This run uses the ASAP7 PDK with modified .lib files. The gates' delay, capacitance and power values were changed, so the results differ from those of the original ASAP7. The other PDK files (.lef, .gds, wire RC) are unchanged.

### src/rtl/cnt_dn_ld_pkg.sv
// Shared definitions for the loadable down-counter: state encoding and
// default parameter values.
package cnt_dn_ld_pkg;

   typedef enum logic {
      IDLE = 1'b0,
      RUN  = 1'b1
   } state_t;

   localparam int WIDTH_DEF  = 4;
   localparam int TMR_DEF    = 0;
   localparam int RELOAD_DEF = 0;

endpackage

### src/rtl/vote.sv
// Bitwise 2-of-3 majority voter used to scrub triplicated register sets.
module vote #(
   parameter int Width = 1
) (
   input  logic [Width-1:0] i_a,
   input  logic [Width-1:0] i_b,
   input  logic [Width-1:0] i_c,
   output logic [Width-1:0] o_y
);

   assign o_y = (i_a & i_b) | (i_a & i_c) | (i_b & i_c);

endmodule

### src/rtl/cnt_dn_ld.sv
// Loadable down-counter / terminal-count timer with one-shot or periodic
// expiry and optional triplicated, self-scrubbing state.
module cnt_dn_ld
   import cnt_dn_ld_pkg::*;
#(
   parameter int Width  = WIDTH_DEF,
   parameter int TMR    = TMR_DEF,
   parameter int RELOAD = RELOAD_DEF
) (
   input  logic             CLK,
   input  logic             RST_N,
   input  logic             LD,
   input  logic [Width-1:0] D,
   input  logic             CE,
   output logic [Width-1:0] Q,
   output logic             BUSY,
   output logic             TC
);

   localparam logic [Width-1:0] ONE = Width'(1);

   logic [Width-1:0] w_cnt;
   logic [Width-1:0] w_rld;
   state_t           w_st;
   logic             w_tc;

   logic [Width-1:0] w_cnt_nxt;
   logic [Width-1:0] w_rld_nxt;
   state_t           w_st_nxt;
   logic             w_tc_nxt;

   // Next-state logic sees only the (voted) current values, so every copy
   // is rewritten with the same value each cycle.
   always_comb begin
      w_cnt_nxt = w_cnt;
      w_rld_nxt = w_rld;
      w_st_nxt  = w_st;
      w_tc_nxt  = 1'b0;
      if (LD) begin
         w_cnt_nxt = D;
         w_rld_nxt = D;
         w_st_nxt  = (D != '0) ? RUN : IDLE;
      end else if ((w_st == RUN) && CE) begin
         if (w_cnt == ONE) begin
            w_tc_nxt = 1'b1;
            if (RELOAD != 0) begin
               w_cnt_nxt = w_rld;
            end else begin
               w_cnt_nxt = '0;
               w_st_nxt  = IDLE;
            end
         end else begin
            w_cnt_nxt = w_cnt - ONE;
         end
      end
   end

   generate
      if (TMR != 0) begin : g_tmr
         logic [Width-1:0] r_cnt0, r_cnt1, r_cnt2;
         logic [Width-1:0] r_rld0, r_rld1, r_rld2;
         state_t           r_st0,  r_st1,  r_st2;
         logic             r_tc0,  r_tc1,  r_tc2;
         logic [1:0]       w_sttc;

         always_ff @(posedge CLK or negedge RST_N) begin
            if (!RST_N) begin
               r_cnt0 <= '0;
               r_cnt1 <= '0;
               r_cnt2 <= '0;
               r_rld0 <= '0;
               r_rld1 <= '0;
               r_rld2 <= '0;
               r_st0  <= IDLE;
               r_st1  <= IDLE;
               r_st2  <= IDLE;
               r_tc0  <= 1'b0;
               r_tc1  <= 1'b0;
               r_tc2  <= 1'b0;
            end else begin
               r_cnt0 <= w_cnt_nxt;
               r_cnt1 <= w_cnt_nxt;
               r_cnt2 <= w_cnt_nxt;
               r_rld0 <= w_rld_nxt;
               r_rld1 <= w_rld_nxt;
               r_rld2 <= w_rld_nxt;
               r_st0  <= w_st_nxt;
               r_st1  <= w_st_nxt;
               r_st2  <= w_st_nxt;
               r_tc0  <= w_tc_nxt;
               r_tc1  <= w_tc_nxt;
               r_tc2  <= w_tc_nxt;
            end
         end

         vote #(.Width(Width)) u_vote_cnt (
            .i_a (r_cnt0),
            .i_b (r_cnt1),
            .i_c (r_cnt2),
            .o_y (w_cnt)
         );

         vote #(.Width(Width)) u_vote_rld (
            .i_a (r_rld0),
            .i_b (r_rld1),
            .i_c (r_rld2),
            .o_y (w_rld)
         );

         // State and TC travel together as one 2-bit voted word.
         vote #(.Width(2)) u_vote_sttc (
            .i_a ({r_st0, r_tc0}),
            .i_b ({r_st1, r_tc1}),
            .i_c ({r_st2, r_tc2}),
            .o_y (w_sttc)
         );

         assign w_st = state_t'(w_sttc[1]);
         assign w_tc = w_sttc[0];
      end else begin : g_single
         logic [Width-1:0] r_cnt;
         logic [Width-1:0] r_rld;
         state_t           r_st;
         logic             r_tc;

         always_ff @(posedge CLK or negedge RST_N) begin
            if (!RST_N) begin
               r_cnt <= '0;
               r_rld <= '0;
               r_st  <= IDLE;
               r_tc  <= 1'b0;
            end else begin
               r_cnt <= w_cnt_nxt;
               r_rld <= w_rld_nxt;
               r_st  <= w_st_nxt;
               r_tc  <= w_tc_nxt;
            end
         end

         assign w_cnt = r_cnt;
         assign w_rld = r_rld;
         assign w_st  = r_st;
         assign w_tc  = r_tc;
      end
   endgenerate

   assign Q    = w_cnt;
   assign BUSY = (w_st == RUN);
   assign TC   = w_tc;

endmodule

### config.mk
export PLATFORM = asap7
export DESIGN_NAME = cnt_dn_ld
export DESIGN_NICKNAME = d
export VERILOG_FILES = /design/src/rtl/cnt_dn_ld_pkg.sv /design/src/rtl/vote.sv /design/src/rtl/cnt_dn_ld.sv
export SDC_FILE = /design/constraint.sdc
export NUM_CORES = 1
export LEC_CHECK = 0
export ABC_AREA = 0
export BUFFER_PORTS_ARGS = -buffer_cell BUFx2_ASAP7_75t_R
export CORE_AREA = 1.2 1.2 5.3 5.5
export CORNER = TC
export DETAILED_ROUTE_END_ITERATION = 12
export DIE_AREA = 0 0 6.5 6.7
export SLEW_MARGIN = 20
export SYNTH_ARGS = -nofsm -noshare
export SYNTH_HDL_FRONTEND = slang
export SYNTH_SLANG_ARGS = --single-unit
export TC_NLDM_LIB_FILES = /design/modified/asap7sc7p5t_AO_RVT_TT_nldm_211120.lib /design/modified/asap7sc7p5t_INVBUF_RVT_TT_nldm_220122.lib /design/modified/asap7sc7p5t_OA_RVT_TT_nldm_211120.lib /design/modified/asap7sc7p5t_SIMPLE_RVT_TT_nldm_211120.lib /design/modified/asap7sc7p5t_SEQ_RVT_TT_nldm_220123.lib
export TNS_END_PERCENT = 1
### constraint.sdc
# times in ps, capacitances in fF
create_clock -name CLK -period 270 [get_ports CLK]
set_input_delay 13.5 -clock CLK [delete_from_list [all_inputs] [get_ports CLK]]
set_output_delay 13.5 -clock CLK [all_outputs]
set_load 5 [all_outputs]
### asap7_excerpts/config.mk
# Excerpt of asap7/config.mk
# A value set with ?= is a default, which the design's own settings replace.
export DONT_USE_CELLS          = *x1p*_ASAP7* *xp*_ASAP7*
export DONT_USE_CELLS          += SDF* ICG*
export IO_PLACER_H             ?= M4
export IO_PLACER_V             ?= M5
export MIN_ROUTING_LAYER       ?= M2
export MIN_CLK_ROUTING_LAYER   ?= M4
export MAX_ROUTING_LAYER       ?= M7
### asap7_excerpts/tech.lef
# Excerpt of asap7/lef/asap7_tech_1x_201209.lef
LAYER M2
  TYPE ROUTING ;
  DIRECTION HORIZONTAL ;
  WIDTH 0.018 ;
  PITCH 0.045 0.036 ;
END M2
LAYER M3
  TYPE ROUTING ;
  DIRECTION VERTICAL ;
  PITCH 0.036 ;
  WIDTH 0.018 ;
END M3
LAYER M4
  TYPE ROUTING ;
  DIRECTION HORIZONTAL ;
  PITCH 0.048 ;
  WIDTH 0.024 ;
END M4
LAYER M5
  TYPE ROUTING ;
  DIRECTION VERTICAL ;
  PITCH 0.048 ;
  WIDTH 0.024 ;
END M5
LAYER M6
  TYPE ROUTING ;
  DIRECTION HORIZONTAL ;
  PITCH 0.064 ;
  WIDTH 0.032 ;
END M6
LAYER M7
  TYPE ROUTING ;
  DIRECTION VERTICAL ;
  PITCH 0.064 ;
  WIDTH 0.032 ;
  TYPE ROUTING ;
  DIRECTION VERTICAL ;
END M7
# Excerpt of asap7/lef/asap7sc7p5t_28_R_1x_220121a.lef
SITE asap7sc7p5t
  CLASS CORE ;
  SIZE 0.054 BY 0.270 ;
END asap7sc7p5t
### asap7_excerpts/setRC.tcl
# Excerpt of asap7/setRC.tcl
# Resistance in kohm and capacitance in fF, per um of wire. Final timing uses extracted values instead.
set_layer_rc -layer M2 -resistance 4.62311E-02 -capacitance 1.84542E-01
set_layer_rc -layer M3 -resistance 3.63251E-02 -capacitance 1.53955E-01
set_layer_rc -layer M4 -resistance 2.03083E-02 -capacitance 1.89434E-01
set_layer_rc -layer M5 -resistance 1.93005E-02 -capacitance 1.71593E-01
set_layer_rc -layer M6 -resistance 1.18619E-02 -capacitance 1.76146E-01
set_layer_rc -layer M7 -resistance 1.25311E-02 -capacitance 1.47030E-01
set_wire_rc -signal -resistance 3.23151E-02 -capacitance 1.73323E-01
set_wire_rc -clock -resistance 5.13971E-02 -capacitance 1.44549E-01
### asap7_excerpts/modified/cells.lib
/* modified .lib (not the original values) */
/* An excerpt, not the whole library; the values are the modified ones that the flow read. It holds,
   for a selection of cell families, the type with the most total area after synthesis (run 1). Some
   cells of the worst setup path after synthesis (run 1) are included. Delay tables are given for
   some arcs of that path, cut to the rows and columns near its slews and loads. Where several
   tables fit an arc's edges, the slowest sets its delay; tables that set no delay on this path are
   left out. Further tables are examples, with their first few index points only. All files have the
   units and conditions of the first. Everything else is left out. */
/* /design/modified/asap7sc7p5t_AO_RVT_TT_nldm_211120.lib (modified) */
library (asap7sc7p5t_AO_RVT_TT_nldm_211120) {
  delay_model : table_lookup;
  capacitive_load_unit (1,ff);
  leakage_power_unit : "1pW";
  time_unit : "1ps";
  voltage_unit : "1V";
  input_threshold_pct_fall : 50;
  input_threshold_pct_rise : 50;
  nom_voltage : 0.7;
  output_threshold_pct_fall : 50;
  output_threshold_pct_rise : 50;
  slew_lower_threshold_pct_fall : 10;
  slew_lower_threshold_pct_rise : 10;
  slew_upper_threshold_pct_fall : 90;
  slew_upper_threshold_pct_rise : 90;
  lu_table_template (delay_template_7x7_x1) {
    variable_1 : input_net_transition;
    variable_2 : total_output_net_capacitance;
  }
  cell (AO211x2_ASAP7_75t_R) {
    area : 0.23328;
    leakage_power () {
      value : 210.297;
    }
    pin (Y) {
      direction : output;
      function : "(A1 * A2) + (B) + (C)";
    }
    pin (A1) {
      direction : input;
      capacitance : 0.642303;
    }
    pin (A2) {
      direction : input;
      capacitance : 0.605197;
    }
    pin (B) {
      direction : input;
      capacitance : 0.582295;
    }
    pin (C) {
      direction : input;
      capacitance : 0.610507;
    }
  }
  cell (AO22x2_ASAP7_75t_R) {
    area : 0.1458;
    pin (Y) {
      direction : output;
      function : "(A1 * A2) + (B1 * B2)";
      timing () {
        related_pin : "B2";
        timing_sense : positive_unate;
        timing_type : combinational;
        when : "(!A1 * A2 * B1)";
        cell_fall (delay_template_7x7_x1) {
          index_1 ("20, 40");
          index_2 ("1.44, 2.88, 5.76");
          values ( \
            "35.1585, 39.2844, 46.1194", \
            "42.4225, 46.5695, 53.3976" \
          );
        }
      }
    }
    pin (A1) {
      direction : input;
      capacitance : 0.362238;
    }
    pin (A2) {
      direction : input;
      capacitance : 0.396661;
    }
    pin (B1) {
      direction : input;
      capacitance : 0.387737;
    }
    pin (B2) {
      direction : input;
      capacitance : 0.415273;
    }
  }
}
/* /design/modified/asap7sc7p5t_INVBUF_RVT_TT_nldm_220122.lib (modified) */
library (asap7sc7p5t_INVBUF_RVT_TT_nldm_211120) {
  lu_table_template (delay_template_7x7_x1) {
    variable_1 : input_net_transition;
    variable_2 : total_output_net_capacitance;
  }
  power_lut_template (power_template_7x7_x1) {
    variable_1 : input_transition_time;
    variable_2 : total_output_net_capacitance;
  }
  cell (BUFx6f_ASAP7_75t_R) {
    area : 0.1458;
    leakage_power () {
      value : 601.63;
    }
    pin (Y) {
      direction : output;
      function : "A";
      timing () {
        related_pin : "A";
        timing_sense : positive_unate;
        timing_type : combinational;
        cell_fall (delay_template_7x7_x1) {
          index_1 ("10, 20");
          index_2 ("2.88, 5.76, 11.52");
          values ( \
            "22.461, 25.319, 30.1036", \
            "27.0007, 29.8182, 34.6033" \
          );
        }
      }
      internal_power () {
        related_pin : "A";
        rise_power (power_template_7x7_x1) {
          index_1 ("5, 10, 20");
          index_2 ("2.88, 5.76, 11.52");
          values ( \
            "0.600863, 0.628081, 0.655228", \
            "0.588493, 0.613757, 0.641219", \
            "0.571166, 0.592223, 0.615791" \
          );
        }
      }
    }
    pin (A) {
      direction : input;
      capacitance : 0.842009;
    }
  }
  cell (INVx1_ASAP7_75t_R) {
    area : 0.04374;
    leakage_power () {
      value : 62.4137;
    }
    pin (Y) {
      direction : output;
      function : "!A";
      timing () {
        related_pin : "A";
        timing_sense : negative_unate;
        timing_type : combinational;
        cell_rise (delay_template_7x7_x1) {
          index_1 ("5, 10, 20");
          index_2 ("0.72, 1.44, 2.88");
          values ( \
            "6.76901, 9.64443, 15.264", \
            "8.52537, 11.3836, 16.9666", \
            "11.3613, 14.9632, 20.7413" \
          );
        }
      }
    }
    pin (A) {
      direction : input;
      capacitance : 0.576533;
    }
  }
}
/* /design/modified/asap7sc7p5t_OA_RVT_TT_nldm_211120.lib (modified) */
library (asap7sc7p5t_OA_RVT_TT_nldm_211120) {
  lu_table_template (delay_template_7x7_x1) {
    variable_1 : input_net_transition;
    variable_2 : total_output_net_capacitance;
  }
  power_lut_template (power_template_7x7_x1) {
    variable_1 : input_transition_time;
    variable_2 : total_output_net_capacitance;
  }
  cell (OA221x2_ASAP7_75t_R) {
    area : 0.23328;
    leakage_power () {
      value : 175.668;
    }
    pin (Y) {
      direction : output;
      function : "(A1 * B1 * C) + (A1 * B2 * C) + (A2 * B1 * C) + (A2 * B2 * C)";
      timing () {
        related_pin : "A1";
        timing_sense : positive_unate;
        timing_type : combinational;
        cell_rise (delay_template_7x7_x1) {
          index_1 ("5, 10, 20");
          index_2 ("1.44, 2.88, 5.76");
          values ( \
            "35.8256, 41.9125, 52.3897", \
            "37.7263, 43.8077, 54.2883", \
            "40.9195, 46.9556, 57.4242" \
          );
        }
      }
      internal_power () {
        related_pin : "C";
        when : "(!A1 * A2 * !B1 * B2)";
        rise_power (power_template_7x7_x1) {
          index_1 ("5, 10, 20");
          index_2 ("1.44, 2.88");
          values ( \
            "0.186209, 0.195178", \
            "0.18202, 0.190491", \
            "0.174866, 0.181262" \
          );
        }
      }
    }
    pin (A1) {
      direction : input;
      capacitance : 0.606238;
    }
    pin (A2) {
      direction : input;
      capacitance : 0.649675;
    }
    pin (B1) {
      direction : input;
      capacitance : 0.593316;
    }
    pin (B2) {
      direction : input;
      capacitance : 0.638788;
    }
    pin (C) {
      direction : input;
      capacitance : 0.628687;
    }
  }
}
/* /design/modified/asap7sc7p5t_SIMPLE_RVT_TT_nldm_211120.lib (modified) */
library (asap7sc7p5t_SIMPLE_RVT_TT_nldm_211120) {
  lu_table_template (delay_template_7x7_x1) {
    variable_1 : input_net_transition;
    variable_2 : total_output_net_capacitance;
  }
  cell (AND3x1_ASAP7_75t_R) {
    area : 0.08748;
    leakage_power () {
      value : 152.148;
    }
    pin (Y) {
      direction : output;
      function : "(A * B * C)";
      timing () {
        related_pin : "A";
        timing_sense : positive_unate;
        timing_type : combinational;
        cell_rise (delay_template_7x7_x1) {
          index_1 ("5, 10, 20");
          index_2 ("0.72, 1.44");
          values ( \
            "30.4454, 35.703", \
            "32.2466, 37.5699", \
            "36.2305, 41.4007" \
          );
        }
      }
    }
    pin (A) {
      direction : input;
      capacitance : 0.460009;
    }
    pin (B) {
      direction : input;
      capacitance : 0.431352;
    }
    pin (C) {
      direction : input;
      capacitance : 0.430786;
    }
  }
  cell (NAND2x1_ASAP7_75t_R) {
    area : 0.08748;
    leakage_power () {
      value : 99.4467;
    }
    pin (Y) {
      direction : output;
      function : "(!A) + (!B)";
    }
    pin (A) {
      direction : input;
      capacitance : 0.742637;
    }
    pin (B) {
      direction : input;
      capacitance : 0.742748;
    }
  }
  cell (NAND2x2_ASAP7_75t_R) {
    area : 0.1458;
    pin (Y) {
      direction : output;
      function : "(!A) + (!B)";
      timing () {
        related_pin : "A";
        timing_sense : negative_unate;
        timing_type : combinational;
        cell_fall (delay_template_7x7_x1) {
          index_1 ("5, 10, 20");
          index_2 ("1.44, 2.88");
          values ( \
            "11.7588, 15.1007", \
            "13.8393, 17.2171", \
            "16.6279, 20.5942" \
          );
        }
      }
    }
    pin (A) {
      direction : input;
      capacitance : 1.44154;
    }
    pin (B) {
      direction : input;
      capacitance : 1.52964;
    }
  }
  cell (NOR2x1_ASAP7_75t_R) {
    area : 0.08748;
    leakage_power () {
      value : 129.659;
    }
    pin (Y) {
      direction : output;
      function : "(!A * !B)";
      timing () {
        related_pin : "A";
        timing_sense : negative_unate;
        timing_type : combinational;
        cell_rise (delay_template_7x7_x1) {
          index_1 ("5, 10");
          index_2 ("0.72, 1.44");
          values ( \
            "11.8701, 15.4584", \
            "13.7931, 17.4097" \
          );
        }
      }
    }
    pin (A) {
      direction : input;
      capacitance : 0.741006;
    }
    pin (B) {
      direction : input;
      capacitance : 0.752713;
    }
  }
  cell (OR5x1_ASAP7_75t_R) {
    area : 0.11664;
    leakage_power () {
      value : 90.6501;
    }
    pin (Y) {
      direction : output;
      function : "(A) + (B) + (C) + (D) + (E)";
      timing () {
        related_pin : "E";
        timing_sense : positive_unate;
        timing_type : combinational;
        cell_fall (delay_template_7x7_x1) {
          index_1 ("20, 40");
          index_2 ("0.72, 1.44");
          values ( \
            "57.1295, 62.4703", \
            "60.9416, 66.2985" \
          );
        }
      }
    }
    pin (A) {
      direction : input;
      capacitance : 0.356496;
    }
    pin (B) {
      direction : input;
      capacitance : 0.32407;
    }
    pin (C) {
      direction : input;
      capacitance : 0.322924;
    }
    pin (D) {
      direction : input;
      capacitance : 0.323359;
    }
    pin (E) {
      direction : input;
      capacitance : 0.349101;
    }
  }
  cell (TIEHIx1_ASAP7_75t_R) {
    area : 0.04374;
    leakage_power () {
      value : 1.34155;
    }
    pin (H) {
      direction : output;
      function : "1";
    }
  }
}
/* /design/modified/asap7sc7p5t_SEQ_RVT_TT_nldm_220123.lib (modified) */
library (asap7sc7p5t_SEQ_RVT_TT_nldm_220123) {
  lu_table_template (delay_template_7x7) {
    variable_1 : input_net_transition;
    variable_2 : total_output_net_capacitance;
  }
  power_lut_template (passive_power_template_7x1) {
    variable_1 : input_transition_time;
  }
  cell (DFFASRHQNx1_ASAP7_75t_R) {
    area : 0.37908;
    leakage_power () {
      value : 375.122;
    }
    pin (QN) {
      direction : output;
      function : "IQN";
      timing () {
        related_pin : "CLK";
        timing_sense : non_unate;
        timing_type : rising_edge;
        cell_rise (delay_template_7x7) {
          index_1 ("5, 10");
          index_2 ("0.72, 1.44");
          values ( \
            "67.6975, 74.5438", \
            "69.9741, 76.8182" \
          );
        }
      }
    }
    pin (CLK) {
      direction : input;
      capacitance : 0.328658;
      internal_power () {
        when : "(!D * !RESETN * !SETN * !QN)";
        rise_power (passive_power_template_7x1) {
          index_1 ("5, 10");
          values ( \
            "0.304396, 0.301083" \
          );
        }
      }
    }
    pin (D) {
      direction : input;
      capacitance : 0.398792;
    }
    pin (RESETN) {
      direction : input;
      capacitance : 0.525251;
    }
    pin (SETN) {
      direction : input;
      capacitance : 0.766409;
    }
    ff (IQN,IQNN) {
      clear : "!SETN";
      clocked_on : "CLK";
      next_state : "!D";
      preset : "!RESETN";
    }
  }
}
(results with the modified .lib)
=== After elaboration in Yosys (flattened, before gate mapping) ===
Index checks and enable logic that the tools add are counted.

* $add $sub $neg: 1
* Eq/ne operators: 1
* Multiplexer cells: 10
* Reduce and logical (&&, ||, !) cells: 5

{| class="wikitable"
|+ Operators by type and width
! operator !! count
|-
| two-way mux 4 bit || 3
|-
| two-way mux 1 bit || 7
|-
| == test 4 x 1 -> 1 bit, second input constant || 1
|-
| nonzero test 2 bit || 2
|-
| nonzero test 4 bit || 1
|-
| subtractor 4 x 1 -> 4 bit, second input constant || 1
|-
| AND reduction 2 bit || 1
|-
| logical AND 1 bit || 1
|}

* Register bits: 6
* Input bits: 8
* Output and inout bits: 6
* Word-level logic and storage cells: 20

=== Depth between registers and ports, before layout ===
Gate-level depths: netlist (run 1).

* Depth in word-level cells: 4
* Depth in mapped cells: 5
* Mapped depth without buffers: 3

=== Least setup slack after synthesis (run 1) ===
Ideal clock, no wire load.

* Path kind: register to register
* Start point: register g_single.r_cnt[1], in the netlist Q[1]
* End point: register g_single.r_st, in the netlist BUSY
* Setup time: 10.3 ps
* Arrival: 225.3 ps
* Data required time: 259.7 ps
* Path slack: 34.4 ps
* Stages on the path, launching flop included: 6
* Buffers on the path: 2
* Clock period less this slack: 235.6 ps
* Path through: DFFASRHQNx1 BUFx6f NAND2x2 OR5x1 AO22x2 BUFx6f

* Cells in the longest elaborated chain, start to end: 3

{| class="wikitable"
|+ Ends and longest elaborated chain
! item !! RTL line !! text
|-
| start: declaration || cnt_dn_ld.sv:121 || <nowiki>logic [Width-1:0] r_cnt;</nowiki>
|-
| start signal: assignment || cnt_dn_ld.sv:133 || <nowiki>r_cnt <= w_cnt_nxt;</nowiki>
|-
| == test 4 x 1 -> 1 bit || cnt_dn_ld.sv:44 || <nowiki>if (w_cnt == ONE) begin</nowiki>
|-
| nonzero test 2 bit (no source line) || -- ||
|-
| AND reduction 2 bit (no source line) || -- ||
|-
| end signal: assignment || cnt_dn_ld.sv:135 || <nowiki>r_st <= w_st_nxt;</nowiki>
|-
| end: declaration || cnt_dn_ld.sv:123 || <nowiki>state_t r_st;</nowiki>
|}

Every way passes these cells.
A chain may end at the register's enable or synchronous reset.

=== Worst setup path after layout (run 1) ===
* Start point: register g_single.r_cnt[1], in the netlist Q[1]
* End point: register g_single.r_cnt[3], in the netlist Q[3]

* Cells in the longest elaborated chain, start to end: 4
* Elaborated cells between the ends (all ways): 5
* Those cells by class: add/sub (1); eq/ne (1); mux (3)

{| class="wikitable"
|+ Ends and longest elaborated chain
! item !! RTL line !! text
|-
| subtractor 4 x 1 -> 4 bit or == test 4 x 1 -> 1 bit (tied branches) || cnt_dn_ld.sv:53, cnt_dn_ld.sv:44 ||
|-
| two-way mux 4 bit (*) || cnt_dn_ld.sv:44 ||
|-
| two-way mux 4 bit (*) || cnt_dn_ld.sv:43 || <nowiki>end else if ((w_st == RUN) && CE) begin</nowiki>
|-
| two-way mux 4 bit (*) || cnt_dn_ld.sv:39 || <nowiki>if (LD) begin</nowiki>
|}

Every way passes the cells marked *; elsewhere a longest branch is shown, timed or not. The select of a mux whose other input is x is not followed.

=== Use of the excerpt's cells after synthesis (run 1) ===
{| class="wikitable"
|+ Cells by type
! cell type !! count !! area (sq um)
|-
| DFFASRHQNx1 || 6 || 2.274
|-
| OA221x2 || 2 || 0.467
|-
| BUFx6f || 3 || 0.437
|-
| OR5x1 || 3 || 0.350
|-
| NAND2x1 || 3 || 0.262
|-
| AO211x2 || 1 || 0.233
|-
| INVx1 || 5 || 0.219
|-
| AND3x1 || 2 || 0.175
|-
| NOR2x1 || 2 || 0.175
|-
| AO22x2 || 1 || 0.146
|-
| NAND2x2 || 1 || 0.146
|-
| TIEHIx1 || 1 || 0.044
|-
| other types (11) || 16 || 1.560
|-
| total || 46 || 6.488
|}

=== Slew, load and delay along the worst setup path after synthesis (run 1) ===
Ideal clock, no wire load.

* Path kind: register to register
* Clock arrival at the launching flip-flop: 0.0 ps

{| class="wikitable"
|+ Arcs
! cell type !! pins !! edge in and out !! input slew (ps) !! fanout !! output load (fF) !! arc delay (ps) !! output arrival (ps)
|-
| DFFASRHQNx1 || CLK->QN || rise->rise || 0.0 || 1 || 0.84 || 66.6 || 66.6
|-
| BUFx6f || A->Y || rise->rise || 26.8 || 7 || 4.68 || 29.1 || 95.7
|-
| NAND2x2 || A->Y || rise->fall || 14.8 || 2 || 0.67 || 13.2 || 108.9
|-
| OR5x1 || E->Y || fall->fall || 23.8 || 2 || 1.17 || 61.2 || 170.1
|-
| AO22x2 || B2->Y || fall->fall || 23.1 || 1 || 0.84 || 34.6 || 204.7
|-
| BUFx6f || A->Y || fall->fall || 11.4 || 1 || 0.40 || 20.6 || 225.3
|}

* Arrival: 225.3 ps
* Data required time: 259.7 ps
* Path slack: 34.4 ps

(results with the modified .lib)
==> impl_metrics.env, run 1 <==
export IMPL_dp_hpwl_um=95
export IMPL_hold_viol_final=0
export IMPL_ff2ff_path_depth=3
export IMPL_hp_start="LD"
export IMPL_critical_path_max_stage_delay_ps=106
export IMPL_postCtsResizedCells=0
export IMPL_worstPathRequired_ps=289
export IMPL_p_sw_share_pct=29.8
export IMPL_critPathCaptureType="flop"
export IMPL_root_buffer="BUFx2"
export IMPL_viasPerCell=4.87
export IMPL_power_density_mw_per_mm2=9060
export IMPL_gp_congestion=0.463
export IMPL_drc=0
export IMPL_skew_ps=1.38
export IMPL_antenna_cells=0
export IMPL_wire_per_inst_um=1.19
export IMPL_clockBufferDepth=2
export IMPL_final_util_pct=50.9
export IMPL_cts_tree="built"
export IMPL_drv_cap=0
export IMPL_path_clk_slew_ps=13
export IMPL_dp_cells=89
export IMPL_area_delta_synth_final_pct=28.8
export IMPL_crit_cells=3
export IMPL_ff2ff_setup_slack_ps=27
export IMPL_async_reset_ff_share_pct=100
export IMPL_worstSetupPathType="reg -> reg"
export IMPL_post_dp_cell_area_um2=7.92
export IMPL_track_usage_pct=3.85
export IMPL_detail_route_antenna_nets=0
export IMPL_io_buffers=13
export IMPL_wl_um=113
export IMPL_seq_power_share_pct=41.7
export IMPL_cp_startpoint="Q[1]$_DFFE_PN0P_"
export IMPL_period_needed_ps=243
export IMPL_crit_arrival_ps=262
export IMPL_synth_cell_types=23
export IMPL_final_cell_mix="BUFx2, DFFASRHQNx1, TIEHIx1"
export IMPL_grt_pass1_wl_um=201
export IMPL_crit_fanout=7
export IMPL_layoutNonFillerInstCount=95
export IMPL_regArea_um2=2.27
export IMPL_vias=463
export IMPL_nets=75
export IMPL_slew_headroom_pct=74.9
export IMPL_combinationalPowerShare_pct=31.9
export IMPL_regToRegEndpoint="Q[3]$_DFFE_PN0P_"
export IMPL_grt_pass1_vias=466
export IMPL_fp_dieW_um=6.50
export IMPL_min_delay_path_class="in -> reg"
export IMPL_fillerInstances=100
export IMPL_p_leak_nw=6.42
export IMPL_syn_area_um2=6.49
export IMPL_overflow=0
export IMPL_total_power_mw=0.0757
export IMPL_drive_gt1_share_pct=50.8
export IMPL_slew_violations=0
export IMPL_finalCritPeriodShare_pct=90.1
export IMPL_power_switching_mw=0.0225
export IMPL_hold_buffers=3
export IMPL_critPathCapture="Q[3]$_DFFE_PN0P_"
export IMPL_cts_inserted_buffers=3
export IMPL_rr_startpoint="Q[1]$_DFFE_PN0P_"
export IMPL_grt_max_degree=11
export IMPL_postSynthAreaPerCell_um2=0.141
export IMPL_finish_instance_area_um2=8.35
export IMPL_core_area_um2=16.4
export IMPL_dp_slack_ps=22.0
export IMPL_cp_top_family="simple AND/OR/NAND/NOR gates"
export IMPL_synth_ff_type="DFFASRHQNx1"
export IMPL_start_kind="flop"
export IMPL_drt_initial_drc_count=9
export IMPL_layout_setup_ws_ps=26.8
export IMPL_clock_latency_ps=43
export IMPL_crit_chain="NAND2x2, OR5x1, AND4x1"
export IMPL_ys_ff_latch=6
export IMPL_multi_input_area_um2=3.16
export IMPL_final_setup_tns_ps=0
export IMPL_dieArea_um2=43.6
export IMPL_setup_viol=0
export IMPL_htree_num_levels=1
export IMPL_yosys_warnings=1
export IMPL_cts_setup_buffers=0
export IMPL_fin_hold_ws_ps=1.06
export IMPL_num_rows=15
export IMPL_final_common_cell="BUFx2"
export IMPL_firstDrtPassIters=2
export IMPL_status="complete, no violations"
export IMPL_max_freq_mhz=4110
export IMPL_ir_drop_uv=2190
export IMPL_path_buf_inv=0
export IMPL_die_height_um=6.70
export IMPL_ys_seq_area_share_pct=35.1
export IMPL_io_pins=14
export IMPL_internal_power_mw=0.0532
export IMPL_worst_pin_slew_ps=80.3
export IMPL_cts_sinks=6
export IMPL_slowest_stage="DFFASRHQNx1"
export IMPL_clockPowerShare_pct=26.4
export IMPL_start_util_pct=39.6
export IMPL_synth_cells=46
export IMPL_rsz0062_at_grt="false"
==> cell usage after synthesis, drive strengths merged (2+ instances only) <==
library cell | instances | area share (%)
NAND2 | 4 | 6.3
AND3 | 2 | 2.7
NOR2 | 2 | 2.7
DFFASRHQN | 6 | 35
OA221 | 2 | 7.2
INV | 8 | 6.1
OR2 | 2 | 2.7
BUF | 5 | 9.4
OR3 | 2 | 2.7
OR5 | 4 | 7.4
AND4 | 2 | 3.4
==> final cells by class <==
class                   instances  area share, %
repair buffers                 16           14.0
tie cells                       6           3.14
inverters                       8           4.71
multi-input cells              26           37.9
well taps                      30           10.5
clock buffers                   3           2.62
flip-flops and latches          6           27.2
==> power groups by stage <==
stage          combinational [mW]  sequential, mW  clock, mW
2_1_floorplan              0.0236          0.0296          0
3_3_place_gp               0.0236          0.0321          0
6_report                   0.0241          0.0316     0.0200
5_1_grt                    0.0256          0.0319     0.0223
3_5_place_dp               0.0236          0.0321          0
4_1_cts                    0.0244          0.0316     0.0204
==> layer usage <==
metal	vias up	GRT usage, %	wire length (µm)
M1	191	-	-
M2	240	7.06	39
M3	23	7.55	55
M4	9	2.52	11
M5	0	1.85	6
M6	0	0	0
M7	-	0	0
==> sequential cells by signal, indices dropped and copies added (netlist names) <==
signal and flops:
BUSY 1, TC 1, Q 4
==> kinds of logic after synthesis <==
group	share of synthesized area, %
flip-flops	35.1
other	0.674
buffers and inverters	15.5
AO/OA/AOI/OAI	18.0
AND/OR/NAND/NOR	30.8
==> worst min-delay path by stage <==
stage	end	slack (ps)	cells after the start
2_1_floorplan	BUSY$_DFFE_PN0P_	-14	0
3_3_place_gp	TC$_DFF_PN0_	7	1
3_5_place_dp	TC$_DFF_PN0_	7	1
4_1_cts	TC$_DFF_PN0_	0.2	2
5_1_grt	TC$_DFF_PN0_	0.4	2
6_report	TC$_DFF_PN0_	1	2
No activity file was read; power rests on OpenSTA's default activity.
==> inputs of run 2 (changes only) <==
PLACE_DENSITY_LB_ADDON = 0.1   (was unset)
RECOVER_POWER = 50   (was unset)
(results with the modified .lib)
==> run 2 against run 1 <==
Net effect: register-to-register slack got worse by 5 ps; clock skew barely moved; design area rose by 0.70%; largest cell class unchanged.
==> impl_metrics.env, run 2 (synthesis results as in run 1) <==
export IMPL_start_kind="flop"
export IMPL_status="complete, no violations"
export IMPL_rr_startpoint="BUSY$_DFFE_PN0P_"
export IMPL_max_freq_mhz=4030
export IMPL_skew_ps=1.39
export IMPL_track_usage_pct=3.99
export IMPL_seq_power_share_pct=41.0
export IMPL_fin_hold_ws_ps=11.4
export IMPL_slew_violations=0
export IMPL_wl_m2_um=45
export IMPL_grt_max_degree=11
export IMPL_critPathCaptureType="flop"
export IMPL_gp_congestion=0.481
export IMPL_cts_tree="built"
export IMPL_cts_setup_buffers=0
export IMPL_fp_dieW_um=6.50
export IMPL_final_cell_mix="BUFx2, DFFASRHQNx1, TIEHIx1, INVx1"
export IMPL_dieArea_um2=43.6
export IMPL_worstPathRequired_ps=292
export IMPL_antenna_cells=0
export IMPL_drive_gt1_share_pct=50.0
export IMPL_wl_um=121
export IMPL_wl_m4_um=9
export IMPL_num_rows=15
export IMPL_cts_inserted_buffers=3
export IMPL_worstSetupPathType="reg -> reg"
export IMPL_hold_viol_final=0
export IMPL_drc=0
export IMPL_start_util_pct=39.6
export IMPL_total_power_mw=0.0771
export IMPL_final_setup_tns_ps=0
export IMPL_period_needed_ps=248
export IMPL_finalCritPeriodShare_pct=91.8
export IMPL_min_delay_path_class="in -> reg"
export IMPL_internal_power_mw=0.0534
export IMPL_area_delta_synth_final_pct=29.7
export IMPL_wl_m3_um=56
export IMPL_p_leak_nw=6.49
export IMPL_power_switching_mw=0.0237
export IMPL_fillerInstances=89
export IMPL_detail_route_antenna_nets=0
export IMPL_ff2ff_path_depth=3
export IMPL_ir_drop_uv=1740
export IMPL_io_pins=14
export IMPL_holdPathStages=3
export IMPL_overflow=0
export IMPL_crit_arrival_ps=270
export IMPL_p_sw_share_pct=30.8
export IMPL_regToRegEndpoint="Q[2]$_DFFE_PN0P_"
export IMPL_hp_start="D[0]"
export IMPL_die_height_um=6.70
export IMPL_clock_latency_ps=44
export IMPL_grt_pass1_vias=490
export IMPL_cts_sinks=6
export IMPL_ff2ff_setup_slack_ps=22
export IMPL_vias=500
export IMPL_drv_cap=0
export IMPL_htree_num_levels=1
export IMPL_setup_viol=0
export IMPL_drt_initial_drc_count=4
export IMPL_layout_setup_ws_ps=22.0
export IMPL_postCtsResizedCells=0
export IMPL_largest_reg_flops=4
export IMPL_root_buffer="BUFx2"
export IMPL_dp_slack_ps=23.4
export IMPL_crit_fanout=7
export IMPL_holdPathEnd="Q[0]$_DFFE_PN0P_"
export IMPL_viasPerCell=5.21
export IMPL_dp_hpwl_um=96.1
export IMPL_nets=76
export IMPL_worst_pin_slew_ps=80.0
export IMPL_wire_per_inst_um=1.26
export IMPL_io_buffers=13
export IMPL_dp_cells=89
export IMPL_firstDrtPassIters=2
export IMPL_clockPowerShare_pct=27.4
export IMPL_path_clk_slew_ps=14
export IMPL_grt_pass1_wl_um=206
export IMPL_rsz0062_at_grt="false"
export IMPL_clockBufferDepth=2
export IMPL_combinationalPowerShare_pct=31.6
export IMPL_hold_buffers=4
export IMPL_power_density_mw_per_mm2=9160
export IMPL_core_area_um2=16.4
export IMPL_final_common_cell="BUFx2"
export IMPL_slew_headroom_pct=75.0
export IMPL_layoutNonFillerInstCount=96
## run 2: metal layers
metal | part of all wire (%) | global-route usage (%)
M6 | 0 | 0
M5 | 7.4 | 2.57
M3 | 46 | 7.77
M2 | 37 | 6.98
M7 | 0 | 0
M4 | 7.4 | 2.42
## run 2: layout make-up
class / instances / area [µm²] / share of cell area [%]
clock buffer: 3 / 0.219 / 2.60
inverter: 8 / 0.379 / 4.51
tie: 6 / 0.262 / 3.12
sequential: 6 / 2.27 / 27.0
multi-input combinational: 26 / 3.16 / 37.6
timing repair buffer: 17 / 1.24 / 14.7
tap: 30 / 0.875 / 10.4
## run 2: power groups by stage
stage,logic [mW],registers (mW),clock network (mW)
floorplan,0.0236,0.0296,0
global placement,0.0237,0.0321,0
detailed placement,0.0235,0.0321,0
CTS,0.0246,0.0317,0.0215
global route,0.0258,0.0319,0.0226
finish,0.0244,0.0316,0.0211
## run 2: worst max path at each step
stage,startpoint,endpoint,slack [ps],cells past startpoint
after global routing,BUSY$_DFFE_PN0P_,Q[2]$_DFFE_PN0P_,13,3
after floorplan,Q[1]$_DFFE_PN0P_,BUSY$_DFFE_PN0P_,34,5
after global placement,Q[0]$_DFFE_PN0P_,Q[2]$_DFFE_PN0P_,25,3
after CTS,Q[1]$_DFFE_PN0P_,Q[3]$_DFFE_PN0P_,28,3
final,BUSY$_DFFE_PN0P_,Q[2]$_DFFE_PN0P_,22,3
after detailed placement,Q[1]$_DFFE_PN0P_,Q[3]$_DFFE_PN0P_,23,3
## run 2: per-stage QoR
stage	instance area, µm²	util [%]
after global routing	8.41	51.3
after floorplan	6.71	-
after detailed placement	7.92	48.3
after CTS	8.43	51.4
after global placement	7.92	48.3
final	8.41	51.3
## run 2: worst max-delay path, cell delays in order (launching register included)
cell	delay, ps
DFFASRHQNx1	100
INVx1	32
AND4x2	56
OA221x2	37
==> inputs of run 3 (changes only) <==
PLACE_DENSITY_LB_ADDON = unset   (was 0.1)
(results with the modified .lib)
==> run 3 against run 2 <==
Net effect: critical path depth stayed put; routed wire length is 6.6% lower; power is 1.9% lower; hold slack worse by 10 ps; via count is 7.4% lower; sequential share of layout area is 0.24 points higher; cell count is 1.0% lower; first-iteration DRC count is 130% higher; register-to-register slack better by 3 ps; clock-buffer cell count stayed put; sequential power hardly changed; critical endpoint unchanged; highest routed layer unchanged.
==> impl_metrics.env, run 3 (synthesis results as in run 1) <==
export IMPL_wl_m2_um=39
export IMPL_root_buffer="BUFx2"
export IMPL_detail_route_antenna_nets=0
export IMPL_wl_m3_um=55
export IMPL_viasPerCell=4.87
export IMPL_power_density_mw_per_mm2=9060
export IMPL_start_kind="flop"
export IMPL_crit_fanout=7
export IMPL_gp_congestion=0.463
export IMPL_regToRegEndpoint="Q[2]$_DFFE_PN0P_"
export IMPL_wire_per_inst_um=1.19
export IMPL_hold_viol_final=0
export IMPL_die_height_um=6.70
export IMPL_cts_inserted_buffers=3
export IMPL_max_freq_mhz=4090
export IMPL_rr_startpoint="BUSY$_DFFE_PN0P_"
export IMPL_wl_um=113
export IMPL_postCtsResizedCells=0
export IMPL_status="complete, no violations"
export IMPL_slew_headroom_pct=74.9
export IMPL_post_dp_cell_area_um2=7.92
export IMPL_cp_top_family="flip-flops"
export IMPL_ff2ff_setup_slack_ps=25
export IMPL_dieArea_um2=43.6
export IMPL_clockBufferDepth=2
export IMPL_skew_ps=1.38
export IMPL_vias=463
export IMPL_track_usage_pct=3.85
export IMPL_crit_chain="INVx1, AND4x2, OA221x2"
export IMPL_path_buf_inv=1
export IMPL_fp_dieW_um=6.50
export IMPL_slowest_stage="DFFASRHQNx1"
export IMPL_drc=0
export IMPL_final_setup_tns_ps=0
export IMPL_period_needed_ps=245
export IMPL_io_pins=14
export IMPL_worstSetupPathType="reg -> reg"
export IMPL_drv_cap=0
export IMPL_drive_gt1_share_pct=49.2
export IMPL_area_delta_synth_final_pct=28.5
export IMPL_htree_num_levels=1
export IMPL_firstDrtPassIters=2
export IMPL_cts_sinks=6
export IMPL_critPathCaptureType="flop"
export IMPL_largest_reg_flops=4
export IMPL_p_leak_nw=6.39
export IMPL_ir_drop_uv=2190
export IMPL_cts_tree="built"
export IMPL_critical_path_max_stage_delay_ps=98
export IMPL_setup_viol=0
export IMPL_core_area_um2=16.4
export IMPL_final_cell_mix="BUFx2, DFFASRHQNx1, TIEHIx1, INVx1"
export IMPL_start_util_pct=39.6
export IMPL_slew_violations=0
export IMPL_rsz0062_at_grt="false"
export IMPL_drt_initial_drc_count=9
export IMPL_path_clk_slew_ps=13
export IMPL_fillerInstances=101
export IMPL_final_util_pct=50.8
export IMPL_finish_instance_area_um2=8.34
export IMPL_wl_m4_um=11
export IMPL_final_common_cell="BUFx2"
export IMPL_finalCritPeriodShare_pct=90.6
export IMPL_grt_max_degree=11
export IMPL_crit_arrival_ps=266
export IMPL_holdPathStages=2
export IMPL_io_buffers=13
export IMPL_hp_start="LD"
export IMPL_grt_pass1_wl_um=201
export IMPL_antenna_cells=0
export IMPL_holdPathEnd="TC$_DFF_PN0_"
export IMPL_nets=75
export IMPL_grt_pass1_vias=466
export IMPL_worstPathRequired_ps=291
export IMPL_num_rows=15
export IMPL_dp_hpwl_um=95
export IMPL_overflow=0
export IMPL_cts_setup_buffers=0
export IMPL_ff2ff_path_depth=3
export IMPL_worst_pin_slew_ps=80.3
export IMPL_min_delay_path_class="in -> reg"
export IMPL_clock_latency_ps=43
==> run 3: changes by cell type in the layout (fill, tap and decap cells not counted), sizes merged <==
cell  previous run  this run
BUF             20        19
==> run 3: power by group <==
| part | internal [mW] | switching [mW] | total, mW |
|---|---|---|---|
| Combinational | 0.0122 | 0.0119 | 0.0241 |
| Clock | 0.0133 | 0.00666 | 0.0200 |
| Sequential | 0.0276 | 0.00392 | 0.0315 |
| Total | 0.0531 | 0.0224 | 0.0756 |
==> run 3: layout make-up <==
| class | instances | area, µm² | area share [%] |
|---|---|---|---|
| Clock buffer | 3 | 0.219 | 2.62 |
| Inverter | 8 | 0.379 | 4.55 |
| Multi-Input combinational cell | 26 | 3.16 | 37.9 |
| Sequential cell | 6 | 2.27 | 27.3 |
| Tap cell | 30 | 0.875 | 10.5 |
| Tie cell | 6 | 0.262 | 3.15 |
| Timing Repair Buffer | 16 | 1.17 | 14.0 |
==> run 3: worst max-delay path by stage <==
stage | startpoint | end | slack, ps | depth (start not counted)
floorplan | Q[1]$_DFFE_PN0P_ | BUSY$_DFFE_PN0P_ | 34 | 5
global route | BUSY$_DFFE_PN0P_ | Q[2]$_DFFE_PN0P_ | 16 | 3
detailed placement | Q[1]$_DFFE_PN0P_ | Q[3]$_DFFE_PN0P_ | 22 | 3
finish | BUSY$_DFFE_PN0P_ | Q[2]$_DFFE_PN0P_ | 25 | 3
CTS | Q[1]$_DFFE_PN0P_ | Q[3]$_DFFE_PN0P_ | 27 | 3
global placement | Q[1]$_DFFE_PN0P_ | Q[3]$_DFFE_PN0P_ | 26 | 3
==> run 3: what timing repair did <==
action | 4_1_cts | 5_1_grt
endpoints found under the setup margin | 0 | 0
hold endpoints to repair | 6 | 0
hold buffers | 3 | 0
==> run 3: per-layer routing <==
metal | vias up | global-route usage, % | share of wire [%]
M7 | - | 0 | 0
M6 | 0 | 0 | 0
M5 | 0 | 1.85 | 5.3
M4 | 9 | 2.52 | 9.7
M3 | 23 | 7.55 | 49
M2 | 240 | 7.06 | 35
M1 | 191 | - | -
==> run 3: stage by stage <==
step | setup WS [ps] | hold slack (ps) | total power [mW] | cells
final | 25.4 | 1.06 | 0.0756 | 95
after global routing | 15.8 | 0.400 | 0.0797 | 95
after CTS | 27.1 | 0.245 | 0.0764 | 95
after detailed placement | 22.0 | 6.51 | 0.0556 | 89
after global placement | 26.2 | 6.67 | 0.0557 | 89
after floorplan | 34.4 | -14.4 | 0.0531 | 51
